[config.mk]
export PLATFORM = ihp-sg13g2
export DESIGN_NAME = if_fetch_unit
export DESIGN_NICKNAME = d
export VERILOG_FILES = /design/src/rtl/if_fetch_unit.sv
export SDC_FILE = /design/constraint.sdc
export NUM_CORES = 1
export LEC_CHECK = 0
export BUFFER_PORTS_ARGS = -buffer_cell sg13g2_buf_2
export CORE_UTILIZATION = 45
export DETAILED_ROUTE_END_ITERATION = 12
export PLACE_DENSITY = 0.78
export SETUP_SLACK_MARGIN = 0.4
export SYNTH_ARGS = -nofsm -noshare
export SYNTH_HDL_FRONTEND = slang
export SYNTH_SLANG_ARGS = --single-unit
[constraint.sdc]
create_clock -name clock -period 1.3 [get_ports clock]
set_input_delay 0.13 -clock clock [delete_from_list [all_inputs] [get_ports clock]]
set_output_delay 0.13 -clock clock [all_outputs]
set_load 0.01 [all_outputs]
[src/rtl/if_fetch_unit.sv]
`default_nettype none
// ============================================================================
// Module      : if_fetch_unit
// Description : Instruction fetch stage with stall hold and redirect drain.
// Revision    : 1.0 - initial release
// ============================================================================
module if_fetch_unit #(
    parameter logic [31:0] RESET_PC = 32'h0000_0000
) (
    input  logic        clock,
    input  logic        reset,
    input  logic        stall,
    input  logic        redirect,
    input  logic [31:0] redirect_pc,
    output logic        imem_req,
    output logic [31:0] imem_addr,
    input  logic        imem_ready,
    input  logic [31:0] imem_rdata,
    output logic [31:0] instruction,
    output logic [31:0] adder1,
    output logic        ifid_load,
    output logic        ifid_flush
);

    typedef enum logic [1:0] {
        FETCH = 2'd0,
        HOLD  = 2'd1,
        DRAIN = 2'd2
    } state_t;

    state_t      state_q, state_d;
    logic [31:0] pc_q, pc_d;
    logic [31:0] pending_pc_q, pending_pc_d;
    logic [31:0] hold_inst_q, hold_inst_d;

    always_ff @(posedge clock) begin
        if (reset) begin
            state_q      <= FETCH;
            pc_q         <= RESET_PC;
            pending_pc_q <= RESET_PC;
            hold_inst_q  <= 32'h0000_0000;
        end else begin
            state_q      <= state_d;
            pc_q         <= pc_d;
            pending_pc_q <= pending_pc_d;
            hold_inst_q  <= hold_inst_d;
        end
    end

    assign adder1 = pc_q + 32'd4;

    always_comb begin
        state_d      = state_q;
        pc_d         = pc_q;
        pending_pc_d = pending_pc_q;
        hold_inst_d  = hold_inst_q;
        imem_req     = 1'b0;
        imem_addr    = pc_q;
        instruction  = imem_rdata;
        ifid_load    = 1'b0;
        ifid_flush   = 1'b0;

        case (state_q)
            FETCH: begin
                imem_req = 1'b1;
                if (imem_ready) begin
                    if (redirect) begin
                        ifid_flush = 1'b1;
                        pc_d       = redirect_pc;
                    end else if (stall) begin
                        hold_inst_d = imem_rdata;
                        state_d     = HOLD;
                    end else begin
                        ifid_load = 1'b1;
                        pc_d      = adder1;
                    end
                end else if (redirect) begin
                    // Request already in flight: wait it out before refetching.
                    ifid_flush   = 1'b1;
                    pending_pc_d = redirect_pc;
                    state_d      = DRAIN;
                end
            end
            HOLD: begin
                instruction = hold_inst_q;
                if (redirect) begin
                    ifid_flush = 1'b1;
                    pc_d       = redirect_pc;
                    state_d    = FETCH;
                end else if (!stall) begin
                    ifid_load = 1'b1;
                    pc_d      = adder1;
                    state_d   = FETCH;
                end
            end
            DRAIN: begin
                imem_req = 1'b1;
                if (redirect) begin
                    ifid_flush   = 1'b1;
                    pending_pc_d = redirect_pc;
                end
                if (imem_ready) begin
                    // The newest target wins even when it arrives with the response.
                    pc_d    = redirect ? redirect_pc : pending_pc_q;
                    state_d = FETCH;
                end
            end
            default: begin
                state_d = FETCH;
            end
        endcase

        if (reset) begin
            imem_req   = 1'b0;
            ifid_load  = 1'b0;
            ifid_flush = 1'b0;
        end
    end

endmodule
`default_nettype wire

==> key figures <==
Outcome
  – Run status: finished with violations
  – Failing checks: max-fanout violations, negative setup slack

Final layout
  – Most common cell after layout, fill and taps aside: buf_2
  – Non-Filler Instances: 1267
  – Area delta synth->final: 69.8%
  – Nets: 1324
  – N_diodes: 0
  – Share of layout cells above drive strength 1: 44.1%
  – Most frequent cells in the layout: buf_2 (227), nand2_2 (120), buf_1 (100)
  – Final core area utilization: 78.2%

Critical path
  – CP startpoint: imem_addr[2]
  – CP Data Required Time: 1.17 ns
  – FF-to-FF End: imem_addr[13]
  – Flop2flop setup slack: -0.33 ns
  – Crit path cell chain: nand4_1, buf_4, buf_1, buf_8, nor3_2, and2_2, xor2_1, buf_2
  – Critical-path top delay cell: dfrbpq_2
  – Family with the most delay on the worst path: simple AND/OR/NAND/NOR gates
  – Worst reg2reg path depth: 12
  – WP buf/inv: 4
  – Critical Path End Type: output pin
  – R2r startpoint: imem_addr[2]
  – Worst-path maximum fanout: 5
  – Startpoint Class: flop
  – Arrival time at the worst endpoint: 1.51 ns
  – Type of the worst setup path: flop to output pin
  – Critical Path Max Stage Delay: 0.21 ns

GRT
  – Global-route wire length before repair: 49700 microns
  – Largest net degree at the start of global routing: 17
  – Initial antenna violation count: 0
  – Grt ovf: 0
  – Vias in the first global route: 7092
  – GRT Total Usage: 11.6%

Die
  – Die Area: 37300 sq um
  – TAP cells: 0
  – I/O pins: 168
  – Core Rows: 41
  – Die W: 193 microns
  – Die height: 193 microns
  – Initial Util: 46.0%
  – Core area: 24400 sq um

Placed design
  – Placed Cells: 1097
  – GPL Wtd Cong: 0.516
  – # port buffers: 167
  – Hpwl dp: 22600 microns

Min path
  – Hold Path Stages: 3
  – Min-delay src: imem_rdata[29]
  – Worst Hold Path EP: hold_inst_q[29]
  – Min-Delay Path Class: input port to flop

CTS
  – Reg clk slew, reported paths: 0.03 ns
  – Num CTS Buffers: 17
  – CTS H-tree depth: 4
  – CTS tree: done
  – Clock buffer depth: 2
  – Root Driver: buf_8
  – Worst-Skew Late Latency: 0.30 ns
  – Clock sinks: 98

Power and ir drop
  – Lkg Pwr: 537 nW
  – Total Power: 8.77 mW
  – Maximum VDD drop: 5.46 mV
  – P per Cell Area: 459 nW/um^2

Timing
  – Slew headroom: 89.8%
  – Final Hold Viols: 0
  – Minimum clock period: 1.64 ns
  – Final setup violation count: 45
  – Worst Skew: 0.00338 ns
  – RSZ-0062 raised after global routing: true
  – Final Cycle Share: 126%
  – Max-slew violation count: 0
  – Max-fanout violation count: 1
  – Fmax: 0.609 GHz
  – Measured slew at the worst slew-check pin: 0.256 ns
  – Post-route setup slack: -0.342 ns
  – Post-Route Setup TNS: -8.25 ns

Routing
  – Avg WL per Cell: 28.6 microns
  – Residual DRC: 0
  – Mean number of vias per cell: 5.96
  – Drt total wl: 36300 microns
  – Final antenna-violating net count: 0
  – First-pass iteration count of the detailed router: 5
  – Routed via count: 7551
  – DRT iter0 DRCs: 539

Synth
  – Synthesized area: 11200 sq um
  – Yosys warns: 1
  – Post-synth top flop: dfrbpq_1
  – Register area share after synthesis: 42.7%
  – Post-synthesis instance total: 764
  – Seq cells post-synth: 98
  – Number of distinct library cells after synthesis: 32
  – Avg Cell Area, Syn: 14.7 sq um

Job
  – Max_cap viols: 0
[layout make-up]
class | instances | area (sq um)
timing repair buffer | 453 | 6040
sequential | 98 | 4820
clock buffer | 17 | 749
tie | 98 | 711
inverter | 21 | 129
fill | 933 | 5320
multi-input combinational | 566 | 6540
clock inverter | 14 | 76.2
[cell families after synthesis]
| kind of cell | Yosys count | synth area share [%] |
|---|---|---|
| buffers and inverters | 99 | 7.04 |
| other | 1 | 0.0646 |
| DFF | 98 | 42.7 |
| xor gates and xnor gates | 29 | 3.75 |
| AOI/OAI and AO/OA | 160 | 13.9 |
| muxes | 37 | 5.98 |
| and+or+nand+nor | 340 | 26.5 |
[registers in the layout, summed over array words and instances (netlist names)]
signal	cells
pending_pc_q	32
hold_inst_q	32
state_q	2
imem_addr	32
[routing by layer]
metal | GRT usage [%] | wire [microns]
Metal4 | 0.671 | 2270
Metal2 | 30.8 | 19800
Metal5 | 0 | 45
Metal3 | 16.5 | 14200
[worst max-delay path by stage]
| stage | slack, ns | cells past startpoint | end |
|---|---|---|---|
| 2_1_floorplan | -0.02 | 7 | adder1[27] |
| 3_3_place_gp | -0.01 | 6 | adder1[31] |
| 3_5_place_dp | -0.04 | 8 | imem_addr[17] |
| 4_1_cts | -0.25 | 8 | adder1[31] |
| 5_1_grt | -0.43 | 8 | adder1[19] |
| 6_report | -0.34 | 8 | adder1[14] |
[worst min-delay path, stage by stage]
cell,delay (ns)
buf_2,0.06
nand2_2,0.04
a21oi_2,0.05
[what timing repair did]
| action | CTS | global route |
|---|---|---|
| setup endpoints to repair | 173 | 178 |
| setup buffers | 82 | 21 |
| hold endpoints to repair | 28 | 8 |
| pin swaps | 91 | 82 |
| hold buffers | 28 | 8 |
| resized for setup | 295 | 115 |
[Yosys cell counts (16+ instances only)]
master      n  area (sq um)
a21oi_1    92           835
nand4_1    20           218
inv_1      21           114
xnor2_1    19           276
nand3_1    22           200
o21ai_1    36           327
mux2_1     37           671
buf_1      63           457
nor2b_1    27           245
dfrbpq_1   98          4800
nand2_1   169          1230
a22oi_1    16           174
[per-stage QoR]
stage | cell area (sq um) | worst slack (ns) | hold WS, ns
after floorplan | 12400 | -0.0172 | 0.191
after global placement | 14200 | -0.0100 | 0.285
after detailed placement | 14200 | -0.0373 | 0.289
after CTS | 17900 | -0.252 | 0.000221
after global routing | 19100 | -0.426 | -0.00744
final | 19100 | -0.342 | 0.0161
[power by group]
group          switching (mW)  internal (mW)  total (mW)
clock                   0.999           1.88        2.88
sequential             0.0665           4.27        4.34
combinational           0.736          0.815        1.55
Note: power is estimated with default switching activity, not from simulation.
